`config.mk`:
```
export PLATFORM = asap7
export DESIGN_NAME = gc_controller_reader_flat
export DESIGN_NICKNAME = d
export VERILOG_FILES = /design/src/rtl/gc_controller_reader_if.sv /design/src/rtl/gc_controller_reader.sv /design/src/flat_wrapper.sv
export SDC_FILE = /design/constraint.sdc
export NUM_CORES = 1
export LEC_CHECK = 0
export BUFFER_PORTS_ARGS = -buffer_cell BUFx2_ASAP7_75t_R
export CAP_MARGIN = 20
export CORE_ASPECT_RATIO = 1.75
export CORE_MARGIN = 1
export CORE_UTILIZATION = 61
export CORNER = WC
export DETAILED_ROUTE_END_ITERATION = 6
export GPL_TIMING_DRIVEN = 0
export PLACE_DENSITY = 0.81
export SLEW_MARGIN = 0
export SYNTH_ARGS = -nofsm -noshare
export SYNTH_HDL_FRONTEND = slang
export SYNTH_SLANG_ARGS = --single-unit
```
`constraint.sdc`:
```
# times in ps, capacitances in fF
create_clock -name clk -period 569 [get_ports clk]
set_clock_uncertainty 15 [all_clocks]
set_input_delay 28.45 -clock clk [delete_from_list [all_inputs] [get_ports clk]]
set_output_delay 28.45 -clock clk [all_outputs]
set_load 1 [all_outputs]
```
`src/rtl/gc_controller_reader_if.sv`:
```
`default_nettype none
// ============================================================================
// Module  : gc_controller_reader_if
// Brief   : Joybus data line plus decoded controller state for the display path
// Revision: 1.0
// ============================================================================
interface gc_controller_reader_if;
  logic       data_in;
  logic       data_oe;
  logic       A, B, X, Y, start_pause;
  logic       L, R, Z;
  logic       D_UP, D_DOWN, D_RIGHT, D_LEFT;
  logic [7:0] stick_x, stick_y, cstick_x, cstick_y, trig_l, trig_r;
  logic       frame_valid;
  logic       connected;

  modport master (
    input  data_in,
    output data_oe,
    output A, B, X, Y, start_pause, L, R, Z, D_UP, D_DOWN, D_RIGHT, D_LEFT,
    output stick_x, stick_y, cstick_x, cstick_y, trig_l, trig_r,
    output frame_valid, connected
  );

  modport slave (
    output data_in,
    input  data_oe,
    input  A, B, X, Y, start_pause, L, R, Z, D_UP, D_DOWN, D_RIGHT, D_LEFT,
    input  stick_x, stick_y, cstick_x, cstick_y, trig_l, trig_r,
    input  frame_valid, connected
  );
endinterface
`default_nettype wire

```
`src/rtl/gc_controller_reader.sv`:
```
`default_nettype none
// ============================================================================
// Module  : gc_controller_reader
// Brief   : Joybus master polling one GameCube controller, registered outputs
// Revision: 1.0
// ============================================================================
module gc_controller_reader #(
  parameter int CLK_FREQ_MHZ = 25,
  parameter int POLL_US      = 1000,
  parameter int TIMEOUT_US   = 200
) (
  input  wire logic              clk,
  input  wire logic              reset,
  gc_controller_reader_if.master bus
);
  localparam int US       = CLK_FREQ_MHZ;
  localparam int POLL_CYC = POLL_US * US;
  localparam int TMO_CYC  = TIMEOUT_US * US;
  localparam int WDOG_CYC = 8 * US;
  localparam int MAX_A    = (POLL_CYC > TMO_CYC) ? POLL_CYC : TMO_CYC;
  localparam int MAX_CYC  = (MAX_A > WDOG_CYC) ? MAX_A : WDOG_CYC;
  localparam int TW       = $clog2(MAX_CYC + 1);

  localparam logic [TW-1:0] POLL_END  = TW'(POLL_CYC - 1);
  localparam logic [TW-1:0] TMO_END   = TW'(TMO_CYC - 1);
  localparam logic [TW-1:0] WDOG_END  = TW'(WDOG_CYC - 1);
  localparam logic [TW-1:0] BIT_END   = TW'(4 * US - 1);
  localparam logic [TW-1:0] SAMPLE_AT = TW'(2 * US - 1);
  localparam logic [TW-1:0] ONE_LOW   = TW'(US);
  localparam logic [TW-1:0] ZERO_LOW  = TW'(3 * US);
  localparam logic [24:0]   POLL_CMD  = {24'h400300, 1'b1};
  localparam logic [6:0]    SEND_LAST = 7'd24;
  localparam logic [6:0]    RECV_LAST = 7'd63;

  typedef enum logic [2:0] {
    IDLE      = 3'd0,
    SEND      = 3'd1,
    WAIT_RESP = 3'd2,
    RECV      = 3'd3,
    CHECK     = 3'd4
  } state_t;

  state_t        state_q, state_d;
  logic [TW-1:0] timer_q, timer_d;
  logic [6:0]    bit_cnt_q, bit_cnt_d;
  logic [63:0]   resp_q, resp_d;
  logic [24:0]   cmd_q, cmd_d;
  logic          oe_q, oe_d;
  logic [11:0]   btn_q, btn_d;
  logic [47:0]   ana_q, ana_d;
  logic          fv_q, fv_d;
  logic          conn_q, conn_d;
  logic          sync1_q, sync2_q, prev_q;

  logic          w_fall;
  logic          w_good;
  logic [TW-1:0] w_timer_inc;
  logic [6:0]    w_bit_inc;

  assign w_fall      = prev_q & ~sync2_q;
  assign w_good      = (resp_q[63:61] == 3'b000) && resp_q[55];
  assign w_timer_inc = (timer_q == '1) ? timer_q : timer_q + 1'b1;
  assign w_bit_inc   = (bit_cnt_q == '1) ? bit_cnt_q : bit_cnt_q + 7'd1;

  always_comb begin
    state_d   = state_q;
    timer_d   = w_timer_inc;
    bit_cnt_d = bit_cnt_q;
    resp_d    = resp_q;
    cmd_d     = cmd_q;
    oe_d      = 1'b0;
    btn_d     = btn_q;
    ana_d     = ana_q;
    fv_d      = 1'b0;
    conn_d    = conn_q;
    unique case (state_q)
      IDLE: begin
        if (timer_q == POLL_END) begin
          state_d   = SEND;
          timer_d   = '0;
          bit_cnt_d = '0;
          cmd_d     = POLL_CMD;
        end
      end
      SEND: begin
        // Pulse width encodes the bit: short low for '1', long low for '0'
        oe_d = (timer_q < (cmd_q[24] ? ONE_LOW : ZERO_LOW));
        if (timer_q == BIT_END) begin
          timer_d = '0;
          cmd_d   = {cmd_q[23:0], 1'b0};
          if (bit_cnt_q == SEND_LAST) begin
            state_d   = WAIT_RESP;
            bit_cnt_d = '0;
          end else begin
            bit_cnt_d = w_bit_inc;
          end
        end
      end
      WAIT_RESP: begin
        if (w_fall) begin
          state_d   = RECV;
          timer_d   = '0;
          bit_cnt_d = '0;
        end else if (timer_q == TMO_END) begin
          state_d = IDLE;
          timer_d = '0;
          conn_d  = 1'b0;
        end
      end
      RECV: begin
        if (w_fall) begin
          timer_d = '0;
        end else if (timer_q == SAMPLE_AT) begin
          resp_d    = {resp_q[62:0], sync2_q};
          bit_cnt_d = w_bit_inc;
          if (bit_cnt_q == RECV_LAST) begin
            state_d = CHECK;
          end
        end else if (timer_q == WDOG_END) begin
          state_d = IDLE;
          timer_d = '0;
          conn_d  = 1'b0;
        end
      end
      CHECK: begin
        state_d = IDLE;
        timer_d = '0;
        if (w_good) begin
          btn_d  = {resp_q[60:56], resp_q[54:48]};
          ana_d  = resp_q[47:0];
          fv_d   = 1'b1;
          conn_d = 1'b1;
        end else begin
          conn_d = 1'b0;
        end
      end
      default: begin
        state_d = IDLE;
        timer_d = '0;
      end
    endcase
  end

  always_ff @(posedge clk) begin
    if (reset) begin
      state_q   <= IDLE;
      timer_q   <= '0;
      bit_cnt_q <= '0;
      resp_q    <= '0;
      cmd_q     <= '0;
      oe_q      <= 1'b0;
      btn_q     <= '0;
      ana_q     <= '0;
      fv_q      <= 1'b0;
      conn_q    <= 1'b0;
      // Idle line is pulled high; resetting high avoids a phantom falling edge
      sync1_q   <= 1'b1;
      sync2_q   <= 1'b1;
      prev_q    <= 1'b1;
    end else begin
      state_q   <= state_d;
      timer_q   <= timer_d;
      bit_cnt_q <= bit_cnt_d;
      resp_q    <= resp_d;
      cmd_q     <= cmd_d;
      oe_q      <= oe_d;
      btn_q     <= btn_d;
      ana_q     <= ana_d;
      fv_q      <= fv_d;
      conn_q    <= conn_d;
      sync1_q   <= bus.data_in;
      sync2_q   <= sync1_q;
      prev_q    <= sync2_q;
    end
  end

  assign bus.data_oe     = oe_q;
  assign bus.frame_valid = fv_q;
  assign bus.connected   = conn_q;
  assign {bus.start_pause, bus.Y, bus.X, bus.B, bus.A,
          bus.L, bus.R, bus.Z, bus.D_UP, bus.D_DOWN, bus.D_RIGHT, bus.D_LEFT} = btn_q;
  assign {bus.stick_x, bus.stick_y, bus.cstick_x, bus.cstick_y,
          bus.trig_l, bus.trig_r} = ana_q;
endmodule
`default_nettype wire
```
`src/flat_wrapper.sv`:
```
// flat-port wrapper written by rule: the top's interface ports become plain ports
module gc_controller_reader_flat 
#(
  parameter int CLK_FREQ_MHZ = 25,
  parameter int POLL_US      = 1000,
  parameter int TIMEOUT_US   = 200
)
  (clk, reset, bus_data_in, bus_data_oe, bus_A, bus_B, bus_X, bus_Y, bus_start_pause, bus_L, bus_R, bus_Z, bus_D_UP, bus_D_DOWN, bus_D_RIGHT, bus_D_LEFT, bus_stick_x, bus_stick_y, bus_cstick_x, bus_cstick_y, bus_trig_l, bus_trig_r, bus_frame_valid, bus_connected);
  gc_controller_reader_if bus_i ();
  input  wire logic clk;
  input  wire logic reset;
  input wire logic [$bits(bus_i.data_in)-1:0] bus_data_in;
  output wire logic [$bits(bus_i.data_oe)-1:0] bus_data_oe;
  output wire logic [$bits(bus_i.A)-1:0] bus_A;
  output wire logic [$bits(bus_i.B)-1:0] bus_B;
  output wire logic [$bits(bus_i.X)-1:0] bus_X;
  output wire logic [$bits(bus_i.Y)-1:0] bus_Y;
  output wire logic [$bits(bus_i.start_pause)-1:0] bus_start_pause;
  output wire logic [$bits(bus_i.L)-1:0] bus_L;
  output wire logic [$bits(bus_i.R)-1:0] bus_R;
  output wire logic [$bits(bus_i.Z)-1:0] bus_Z;
  output wire logic [$bits(bus_i.D_UP)-1:0] bus_D_UP;
  output wire logic [$bits(bus_i.D_DOWN)-1:0] bus_D_DOWN;
  output wire logic [$bits(bus_i.D_RIGHT)-1:0] bus_D_RIGHT;
  output wire logic [$bits(bus_i.D_LEFT)-1:0] bus_D_LEFT;
  output wire logic [$bits(bus_i.stick_x)-1:0] bus_stick_x;
  output wire logic [$bits(bus_i.stick_y)-1:0] bus_stick_y;
  output wire logic [$bits(bus_i.cstick_x)-1:0] bus_cstick_x;
  output wire logic [$bits(bus_i.cstick_y)-1:0] bus_cstick_y;
  output wire logic [$bits(bus_i.trig_l)-1:0] bus_trig_l;
  output wire logic [$bits(bus_i.trig_r)-1:0] bus_trig_r;
  output wire logic [$bits(bus_i.frame_valid)-1:0] bus_frame_valid;
  output wire logic [$bits(bus_i.connected)-1:0] bus_connected;
  assign bus_i.data_in = bus_data_in;
  assign bus_data_oe = bus_i.data_oe;
  assign bus_A = bus_i.A;
  assign bus_B = bus_i.B;
  assign bus_X = bus_i.X;
  assign bus_Y = bus_i.Y;
  assign bus_start_pause = bus_i.start_pause;
  assign bus_L = bus_i.L;
  assign bus_R = bus_i.R;
  assign bus_Z = bus_i.Z;
  assign bus_D_UP = bus_i.D_UP;
  assign bus_D_DOWN = bus_i.D_DOWN;
  assign bus_D_RIGHT = bus_i.D_RIGHT;
  assign bus_D_LEFT = bus_i.D_LEFT;
  assign bus_stick_x = bus_i.stick_x;
  assign bus_stick_y = bus_i.stick_y;
  assign bus_cstick_x = bus_i.cstick_x;
  assign bus_cstick_y = bus_i.cstick_y;
  assign bus_trig_l = bus_i.trig_l;
  assign bus_trig_r = bus_i.trig_r;
  assign bus_frame_valid = bus_i.frame_valid;
  assign bus_connected = bus_i.connected;
  gc_controller_reader #(.CLK_FREQ_MHZ(CLK_FREQ_MHZ), .POLL_US(POLL_US), .TIMEOUT_US(TIMEOUT_US)) u_core (.clk(clk), .reset(reset), .bus(bus_i));
endmodule
```
== Word level (Yosys, flattened, before mapping) ==
Cells that the tools add are included.

* Add/subtract/negate cells: 2
* Multipliers: 0
* Div/mod/pow operators: 0
* $lt $le $gt $ge: 1
* Eq/ne operators: 26
* Shift operators: 0
* Multiplexer cells: 38
* Bitwise logic cells: 5
* Reduce and logical (&&, ||, !) cells: 14

{| class="wikitable"
|+ Operators by type and width
! kind !! count
|-
| $mux 15 || 8
|-
| $pmux 15 s4 || 1
|-
| $mux 7 || 8
|-
| $mux 25 || 2
|-
| $pmux 25 s2 || 1
|-
| $eq 15x15->1 const B || 2
|-
| $pmux 7 s4 || 1
|-
| $mux 3 || 9
|-
| $add 15x1->15 const B || 1
|-
| $eq 15x13->1 const B || 1
|-
| $eq 15x6->1 const B || 1
|-
| $eq 15x7->1 const B || 1
|-
| $eq 15x8->1 const B || 1
|-
| $lt 15x15->1 || 1
|-
| $ne 2x1->1 const B || 7
|-
| $pmux 3 s4 || 1
|-
| $reduce_and 6->1 || 2
|-
| $add 7x1->7 const B || 1
|-
| $eq 7x5->1 const B || 1
|-
| $eq 7x6->1 const B || 1
|-
| $eq 7x7->1 const B || 1
|-
| $reduce_and 7->1 || 1
|-
| $eq 3x2->1 const B || 2
|-
| $logic_not 3->1 || 2
|-
| other kinds (16) || 29
|}

* Flip-flop bits (word level): 180
* Latch bits: 0
* RAM bits: 0
* Memory bits (read-only): 0
* Input port bits: 3
* Output and inout bits: 63
* Memories: 0

== Depth between registers and ports, before layout ==
Gate-level depths: netlist of the first run.

* Depth in word-level cells: 6
* Gate-level depth with buffers: 10
* Depth with buffers taken out: 6

== Least setup slack after synthesis of the first run ==
OpenSTA, ideal clock, no wires.

* Path kind: reg-to-reg
* Start point: register u_core.timer_q[0]
* End point: register u_core.timer_q[13]
* Library setup time: 7.9 ps
* Arrival time: 514.6 ps
* Path slack: 31.4 ps
* Cell stages (with the launch flop): 9
* Buffers on the path: 2
* Clock period less this slack: 537.6 ps
* Cells stage by stage: DFFHQNx1 > OR3x2 > OR5x1 > OAI21x1 > OA211x2 > BUFx6f > AOI211x1 > OA211x2 > BUFx6f

* Cells in the longest elaborated chain, start to end: 6
* Elaborated cells between the ends (all ways): 16

{| class="wikitable"
|+ RTL lines
! item !! line !! source
|-
| from (decl) || gc_controller_reader.sv:44 || <nowiki>logic [TW-1:0] timer_q, timer_d;</nowiki>
|-
| from (signal assigned) || gc_controller_reader.sv:162 || <nowiki>timer_q <= timer_d;</nowiki>
|-
| $add 15x1->15 or $eq 15x15->1 (tied branches) || gc_controller_reader.sv:62 || <nowiki>assign w_timer_inc = (timer_q == '1) ? timer_q : timer_q + 1'b1;</nowiki>
|-
| $mux 15 || gc_controller_reader.sv:62 ||
|-
| $mux 15 || gc_controller_reader.sv:119 || <nowiki>end else if (timer_q == WDOG_END) begin</nowiki>
|-
| $mux 15 || gc_controller_reader.sv:113 || <nowiki>end else if (timer_q == SAMPLE_AT) begin</nowiki>
|-
| $mux 15 || gc_controller_reader.sv:111 || <nowiki>if (w_fall) begin</nowiki>
|-
| $pmux 15 s4 (*) || gc_controller_reader.sv:76 || <nowiki>unique case (state_q)</nowiki>
|}

Every way passes the cells marked *; elsewhere a longest branch is shown, timed or not.
A chain may end at the register's enable or synchronous reset.

== Final worst setup path of the first run ==
* Start point: register u_core.timer_q[14]
* End point: register u_core.resp_q[33]

* Cells in the longest elaborated chain, start to end: 2

{| class="wikitable"
|+ RTL lines
! item !! line !! source
|-
| $eq 15x6->1 || gc_controller_reader.sv:113 ||
|-
| $reduce_and 3->1 (no source line) || - ||
|-
| to (signal assigned) || gc_controller_reader.sv:164 || <nowiki>resp_q <= resp_d;</nowiki>
|-
| to (decl) || gc_controller_reader.sv:46 || <nowiki>logic [63:0] resp_q, resp_d;</nowiki>
|}

No other way between the ends.

==> results of run 1 <==
[power by group]
| group | switching [W] | internal [W] |
|---|---|---|
| clock network | 0.000111 | 0.000149 |
| registers | 0.00000194 | 0.000301 |
| logic | 0.0000283 | 0.0000177 |
[final cells by class]
| cell class | count | area (µm²) |
|---|---|---|
| sequential | 180 | 52.5 |
| buffer | 188 | 14.4 |
| fill | 1034 | 56.6 |
| multi-input combinational | 474 | 48.3 |
| timing repair buffer | 87 | 6.49 |
| tap | 136 | 3.97 |
| clock buffer | 23 | 4.94 |
| clock inverter | 8 | 0.714 |
| inverter | 145 | 6.36 |
[worst paths after layout]
kind	start	to	slack [ps]	depth (start not counted)
min	reset	u_core.cmd_q[4]	20	5
max reg2reg	u_core.timer_q[14]	u_core.resp_q[33]	10	9
max	u_core.timer_q[14]	u_core.resp_q[33]	10	9
min reg2reg	u_core.sync1_q	u_core.sync2_q	55	1
[logic make-up (layout without fill, tap and decap cells)]
family | count (synthesis) | after routing | synth area share [%]
AND/OR/NAND/NOR | 274 | 275 | 20.4
buffers and inverters | 333 | 451 | 17.0
flip-flops | 180 | 180 | 43.3
AO/OA/AOI/OAI | 197 | 197 | 19.0
XOR/XNOR | 2 | 2 | 0.264
[cell usage after synthesis (10+ instances only)]
master	n
OR3x1_ASAP7_75t_R	37
BUFx2_ASAP7_75t_R	174
OA211x2_ASAP7_75t_R	135
OR2x2_ASAP7_75t_R	28
DFFHQNx1_ASAP7_75t_R	180
AND3x1_ASAP7_75t_R	17
AOI21x1_ASAP7_75t_R	25
NAND2x1_ASAP7_75t_R	144
AO21x1_ASAP7_75t_R	12
AND2x2_ASAP7_75t_R	10
INVx1_ASAP7_75t_R	145
NOR2x1_ASAP7_75t_R	10
[worst max-delay path, stage by stage, from the launching register on]
cell and delay (ps):
DFFHQNx1_ASAP7_75t_R 95, AND4x1_ASAP7_75t_R 65, AND5x1_ASAP7_75t_R 82, AND3x1_ASAP7_75t_R 45, BUFx3_ASAP7_75t_R 45, NAND2x1_ASAP7_75t_R 43, BUFx2_ASAP7_75t_R 58, NAND2x1_ASAP7_75t_R 19
OA211x2_ASAP7_75t_R 42, BUFx2_ASAP7_75t_R 26
[what timing repair did]
item | in CTS | in global routing
setup buffers | 7 | 6
hold endpoints to repair | 22 | 0
hold buffers | 9 | 0
gates cloned | 0 | 2
resized for setup | 4 | 6
setup endpoints to repair | 68 | 68
pin swaps | 3 | 3
[flip-flops by register name, summed over array words and instances (netlist names)]
name	flops
u_core.btn_q	12
u_core.bus.data_oe	1
u_core.bit_cnt_q	7
u_core.sync2_q	1
u_core.bus.connected	1
u_core.state_q	3
u_core.ana_q	48
u_core.prev_q	1
u_core.bus.frame_valid	1
u_core.resp_q	64
u_core.sync1_q	1
u_core.cmd_q	25
u_core.timer_q	15
[metal layers]
layer / vias up / GRT usage (%)
M1: 3305 / -
M2: 4261 / 18.3
M3: 270 / 22.2
M4: 55 / 1.61
M5: 0 / 2.54
M6: 0 / 0
M7: - / 0
[per-stage QoR]
stage | instances | TNS [ps] | setup slack [ps] | utilization [%]
2_1_floorplan | 986 | 0 | 31.4 | -
3_3_place_gp | 1186 | -358 | -17.4 | 66.9
3_5_place_dp | 1186 | -591 | -16.7 | 66.9
4_1_cts | 1233 | 0 | 0.175 | 70.4
5_1_grt | 1241 | -0.307 | -0.307 | 70.9
6_report | 1241 | 0 | 10.4 | 70.9
==> results.cfg, run 1 <==
[synth]
postSynthRegisterBits = 180
postSynth.topFlopCell = DFFHQNx1_ASAP7_75t_R
synth_sequential_area_ratio_pct = 43.3
synth-warning-count = 1
synth_cells = 986
syn_avg_cell_area_um2 = 0.123
mappedNetlistArea_um2 = 121
postSynthNetCount = 989
synth_largest_type_area_fraction_pct = 43.3
synth_top_area_cell = DFFHQNx1_ASAP7_75t_R
synth.top_cells.by_area = DFFHQNx1_ASAP7_75t_R (43%), OA211x2_ASAP7_75t_R (13%), BUFx2_ASAP7_75t_R (10%)
synthDistinctLibCells = 34
async_reset_ff_share_pct = 0

[sta]
finalSetupViolations = 0
hold_viol_final = 0
worst_pin_slew_ps = 150
post-route-period-util_pct = 98.2
max_slew_violation_count = 0
smallest_hold_slack_ps = 20.2
achievable-frequency_mhz = 1790
period_needed_ps = 559
slew_headroom_pct = 53.3

[route]
vias = 7891
topRoutingLayerUsed = M5
ant_nets = 0
drt-pass1-iter-count = 4
detailedRoute.firstIterationViolations = 133
detailroute.wirelength.m4_um = 85
m3RoutedLength_um = 1160
remaining_drc_errors = 0
detail_route.wl_per_cell_um = 1.60
m2_routed_length_um = 703
finalWirelength_um = 1990
vias_per_cell = 6.36

[pwr]
post-layout-total-power_w = 0.000611
power_leakage_nw = 2140
vdd_drop_max_mv = 3.28
pwr_density_cell_nw_per_um2 = 4440

[die]
floorplan.initialDensity_pct = 62.4
dieArea_um2 = 262
rows = 68
die_height_um = 20.7
core_um2 = 194
floorplan.die.width_um = 12.7
pin_count = 66

[cts]
clock-sinks = 180
cts.htree.levels = 4
ctsRootBufferMaster = BUFx4_ASAP7_75t_R
cts_made_buffers = 17
cts_tree = built
cts_buffer_depth = 2
cts.reportedPaths.clkPinSlew_ps = 27
clk_latency_worst_skew_pair_ps = 125

[placed_design]
gp_congestion = 0.528
dp_hpwl_um = 1440
placed_area_um2 = 130
portBuffers = 64

[critical_path]
worst-endpoint-required_ps = 657
timing_worst_setup_path_type = reg2reg
critical_path_peak_fanout = 10
arrival_ps = 647
setup.worst_path.start_class = flip-flop
timing.critical_path.to_type = flip-flop

[final_layout]
antenna-diode-count = 0
layout.cell_area.non_filler_um2 = 138
total_number_of_nets_in_the_final_design = 1096
synthToLayoutAreaGrowth_pct = 13.5
layout_commonest_cell = BUFx2_ASAP7_75t_R
layout_common_cells = BUFx2_ASAP7_75t_R (256), DFFHQNx1_ASAP7_75t_R (180), NAND2x1_ASAP7_75t_R (145)
layout-drive-gt1-share_pct = 45.1

[grt]
grt_use_total_pct = 9.35
first_global_vias = 7582
grt_first_pass_wirelength_um = 3310
grt_start_max_net_pins = 17
gr-total-overflow = 0

[status]
outcome = finished clean

[job]
max-cap-violations = 0

[worst_hold_path]
hp-class = in2reg
Power figures use the tool's default switching activity.
==> inputs of run 2 (changes only) <==
- CORE_UTILIZATION: 61 -> 65
- PLACE_DENSITY: 0.81 -> 0.86
- clock period: 569 -> 670 ps (I/O delays scaled with it)
==> results.cfg, run 2 (synthesized netlist as in run 1, its figures left out) <==
[status]
outcome = finished clean

[critical_path]
setup.worst_path.start_class = flip-flop
worst_r2r_startpoint = u_core.timer_q[0]
worst-endpoint-required_ps = 773
timing.reg2reg.worst_path_depth = 8
arrival_ps = 702
critPathLaunch = u_core.timer_q[0]
timing_worst_setup_path_type = reg2reg
timing.critical_path.to_type = flip-flop
critical_path_peak_fanout = 7

[route]
m3RoutedLength_um = 1110
drt-pass1-iter-count = 4
ant_nets = 0
remaining_drc_errors = 0
vias = 7863
detailroute.wirelength.m4_um = 111
vias_per_cell = 6.46
m2_routed_length_um = 679
detail_route.wl_per_cell_um = 1.61
finalWirelength_um = 1960
detailedRoute.firstIterationViolations = 121

[placed_design]
dp_hpwl_um = 1420
portBuffers = 64
placed_cells_incl_taps = 1182
gp_congestion = 0.536

[final_layout]
synthToLayoutAreaGrowth_pct = 12.6
biggestRegsByFlops = u_core.resp_q: 64 flops, u_core.ana_q: 48 flops, u_core.cmd_q: 25 flops
layout_commonest_cell = BUFx2_ASAP7_75t_R
largest_register_ff_count = 64
layout-drive-gt1-share_pct = 43.9
total_number_of_nets_in_the_final_design = 1078
layout_common_cells = BUFx2_ASAP7_75t_R (244), DFFHQNx1_ASAP7_75t_R (180), INVx1_ASAP7_75t_R (145)
fillers = 938
antenna-diode-count = 0
registers.top_by_ff_count = u_core.resp_q
finish.cell_count_without_fillers = 1218

[cts]
clock-sinks = 180
cts.repair_timing.setup_buffer_count = 0
cts_buffer_depth = 2
cts.reportedPaths.clkPinSlew_ps = 25
clk_latency_worst_skew_pair_ps = 126
cts_made_buffers = 17
ctsRootBufferMaster = BUFx4_ASAP7_75t_R
cts.htree.levels = 4
post_cts_resized = 0
cts_tree = built

[sta]
post-route-period-util_pct = 89.4
rsz0062_at_grt = false
achievable-frequency_mhz = 1670
period_needed_ps = 599
worst_pin_slew_ps = 124
slew_headroom_pct = 61.1
setup-tns-final_ps = 0
finalSetupViolations = 0
hold_viol_final = 0
max_slew_violation_count = 0

[pwr]
pwr_density_cell_nw_per_um2 = 3940
post-layout-total-power_w = 0.000538
power_leakage_nw = 2110
vdd_drop_max_mv = 3.17

[grt]
first_global_vias = 7400
gr-total-overflow = 0
grt_use_total_pct = 9.82
grt_first_pass_wirelength_um = 3250
grt_start_max_net_pins = 17

[worst_hold_path]
worstHoldStart = bus_data_in
hp-class = in2reg
min_path_cells = 5

[die]
dieArea_um2 = 247
die_height_um = 20.1
floorplan.die.width_um = 12.3
core_um2 = 183
pin_count = 66
rows = 66
floorplan.initialDensity_pct = 66.4

[job]
max-cap-violations = 0
[run 2: cell count changes in the layout (fill, tap and decap cells not counted), sizes merged]
cell   before  now
INV       153  151
NAND2     146  145
BUF       298  282
[run 2: path summary, 6_finish.rpt]
path,endpoint,slack (ps)
worst min-delay path,u_core.sync1_q,8
worst min register to register,u_core.sync2_q,55
worst max register to register,u_core.timer_q[13],71
worst max-delay path,u_core.timer_q[13],71
[run 2: critical path, stage by stage, from the launching register on]
cell,delay [ps]
DFFHQNx1_ASAP7_75t_R,106
OR3x2_ASAP7_75t_R,79
OR5x1_ASAP7_75t_R,89
OAI21x1_ASAP7_75t_R,47
OA211x2_ASAP7_75t_R,52
BUFx6f_ASAP7_75t_R,29
AOI211x1_ASAP7_75t_R,56
OA211x2_ASAP7_75t_R,87
BUFx6f_ASAP7_75t_R,27
[run 2: metrics by stage]
step | hold slack, ps | instance area, µm² | utilization, % | setup WS (ps)
global placement | 53.6 | 130 | 71.0 | 85.3
CTS | 6.02 | 137 | 74.7 | 74.7
finish | 8.15 | 137 | 74.7 | 71.0
global route | 2.79 | 137 | 74.7 | 60.6
detailed placement | 54.4 | 130 | 71.0 | 85.9
floorplan | 34.9 | 121 | - | 132
[run 2: final cells by class]
| cell class | instances | area, µm² | area share [%] |
|---|---|---|---|
| multi-input cells | 473 | 48.2 | 35.3 |
| clock buffers | 24 | 5.79 | 4.24 |
| flip-flops and latches | 180 | 52.5 | 38.4 |
| repair buffers | 70 | 5.10 | 3.74 |
| clock inverters | 6 | 0.539 | 0.395 |
| plain buffers | 188 | 14.3 | 10.5 |
| inverters | 145 | 6.34 | 4.64 |
| well taps | 132 | 3.85 | 2.82 |
[run 2: repair_timing]
item,CTS,global route
hold buffers,6,0
hold endpoints to repair,22,0
setup endpoints to repair,0,0
[run 2: report_power, final]
part	total (W)	switching (W)	internal, W	leakage (nW)
logic	0.0000378	0.0000227	0.0000135	1530
clock network	0.000242	0.0000930	0.000149	132
registers	0.000259	0.00000246	0.000256	454
[run 2: routing by layer]
| metal | vias to the layer above | global-route usage, % | share of wire (%) |
|---|---|---|---|
| M7 | - | 0 | 0 |
| M6 | 0 | 0 | 0 |
| M5 | 0 | 2.74 | 2.6 |
| M4 | 64 | 2.18 | 5.7 |
| M3 | 269 | 23.2 | 57 |
| M2 | 4263 | 19.0 | 35 |
| M1 | 3267 | - | - |
==> inputs of run 3 (changes only) <==
- MAX_ROUTING_LAYER: default -> M5
==> results.cfg, run 3 (synthesized netlist as in run 1, its figures left out) <==
[grt]
grt_first_pass_wirelength_um = 3250
grt_start_max_net_pins = 17
grt-busiest-layer = M3
grt.m4_usage_pct = 2.20
gr-total-overflow = 0
first_global_vias = 7393
grtUsagem3_pct = 23.2
global_route.usage.m2_pct = 19.0
grt_use_total_pct = 12.8

[sta]
achievable-frequency_mhz = 1670
post-route-period-util_pct = 89.6
period_needed_ps = 600
rsz0062_at_grt = false
hold_viol_final = 0
finalSetupViolations = 0
slew_headroom_pct = 61.0
setup-tns-final_ps = 0
max_slew_violation_count = 0
worst_pin_slew_ps = 125

[route]
finalWirelength_um = 1950
detailedRoute.firstIterationViolations = 110
detailroute.wirelength.m4_um = 101
ant_nets = 0
vias_per_cell = 6.40
remaining_drc_errors = 0
m2_routed_length_um = 684
drt-pass1-iter-count = 4
vias = 7801
detail_route.wl_per_cell_um = 1.60
m3RoutedLength_um = 1120

[cts]
cts.repair_timing.setup_buffer_count = 0
cts_made_buffers = 17
cts_buffer_depth = 2
cts.htree.levels = 4
clock-sinks = 180
ctsRootBufferMaster = BUFx4_ASAP7_75t_R
cts_tree = built
cts.reportedPaths.clkPinSlew_ps = 25
clk_latency_worst_skew_pair_ps = 126

[critical_path]
worstPathBufferInverterCount = 2
critical_path_peak_fanout = 7
worst_r2r_startpoint = u_core.timer_q[0]
timing.critical_path.to_type = flip-flop
worst-endpoint-required_ps = 773
critPathMaxStageDelay_ps = 106
setup.worst_path.start_class = flip-flop
crit_path_cell_trace = OR3x2 -> OR5x1 -> OAI21x1 -> OA211x2 -> BUFx6f -> AOI211x1 -> OA211x2 -> BUFx6f
arrival_ps = 703
critPathLaunch = u_core.timer_q[0]
timing_worst_setup_path_type = reg2reg
cpLargestDelayFamily = compound AO/OA/AOI/OAI gates
critical_path_top_delay_cell = DFFHQNx1_ASAP7_75t_R

[final_layout]
antenna-diode-count = 0
total_number_of_nets_in_the_final_design = 1078
synthToLayoutAreaGrowth_pct = 12.6
registers.top_by_ff_count = u_core.resp_q
layout_commonest_cell = BUFx2_ASAP7_75t_R
layout-drive-gt1-share_pct = 43.9
layout.cell_area.non_filler_um2 = 137
largest_register_ff_count = 64
biggestRegsByFlops = u_core.resp_q: 64 flops, u_core.ana_q: 48 flops, u_core.cmd_q: 25 flops
layout_common_cells = BUFx2_ASAP7_75t_R (244), DFFHQNx1_ASAP7_75t_R (180), INVx1_ASAP7_75t_R (145)

[placed_design]
gp_congestion = 0.552
portBuffers = 64
placed_area_um2 = 130
dp_hpwl_um = 1420

[die]
floorplan.initialDensity_pct = 66.4
rows = 66
pin_count = 66
die_height_um = 20.1
floorplan.die.width_um = 12.3
core_um2 = 183
dieArea_um2 = 247

[pwr]
pwr_density_cell_nw_per_um2 = 3940
power_leakage_nw = 2110
vdd_drop_max_mv = 3.18

[job]
max-cap-violations = 0

[worst_hold_path]
hp-class = in2reg
worstHoldStart = bus_data_in

[status]
outcome = finished clean
[run 3: cell counts in the layout (fill, tap and decap cells not counted)]
No cell type changed its count.
[run 3: metal layers]
metal | vias to the layer above | share of wire [%]
M7 | - | 0
M6 | 0 | 0
M5 | 0 | 2.4
M4 | 55 | 5.2
M3 | 256 | 57
M2 | 4223 | 35
M1 | 3267 | -
[run 3: layout make-up]
| type | count | area, µm² |
|---|---|---|
| multi-input cells | 473 | 48.2 |
| plain buffers | 188 | 14.3 |
| inverters | 145 | 6.34 |
| fillers | 938 | 46.2 |
| repair buffers | 70 | 5.10 |
| well taps | 132 | 3.85 |
| clock inverters | 6 | 0.539 |
| clock buffers | 24 | 5.79 |
| flip-flops and latches | 180 | 52.5 |
[run 3: through the flow]
stage | std cells | util [%] | total power [W] | worst slack, ps | hold WS, ps
2_1_floorplan | 986 | - | 0.000299 | 132 | 34.9
3_3_place_gp | 1182 | 71.0 | 0.000304 | 85.2 | 53.6
3_5_place_dp | 1182 | 71.0 | 0.000305 | 85.8 | 54.4
4_1_cts | 1218 | 74.7 | 0.000539 | 74.6 | 5.97
5_1_grt | 1218 | 74.7 | 0.000548 | 60.6 | 2.78
6_report | 1218 | 74.7 | 0.000538 | 69.8 | 8.39
[run 3: worst paths after layout]
path,endpoint,cells past startpoint,slack [ps]
min reg2reg,u_core.sync2_q,1,56
max reg2reg,u_core.timer_q[13],8,70
min,u_core.sync1_q,5,8
max,u_core.timer_q[13],8,70
[run 3: power breakdown]
part / internal [W] / switching [W]
sequential: 0.000256 / 0.00000246
clock: 0.000149 / 0.0000926
combinational: 0.0000135 / 0.0000227
[run 3: what timing repair did]
action	4_1_cts	5_1_grt
gates resized for setup	0	0
hold endpoints to repair	22	0
hold buffers	6	0
[run 3: worst reg2reg max path, stage by stage, from the launching register on]
cell                  delay, ps
DFFHQNx1_ASAP7_75t_R        106
OR3x2_ASAP7_75t_R            79
OR5x1_ASAP7_75t_R            89
OAI21x1_ASAP7_75t_R          47
OA211x2_ASAP7_75t_R          52
BUFx6f_ASAP7_75t_R           30
AOI211x1_ASAP7_75t_R         57
OA211x2_ASAP7_75t_R          89
BUFx6f_ASAP7_75t_R           27
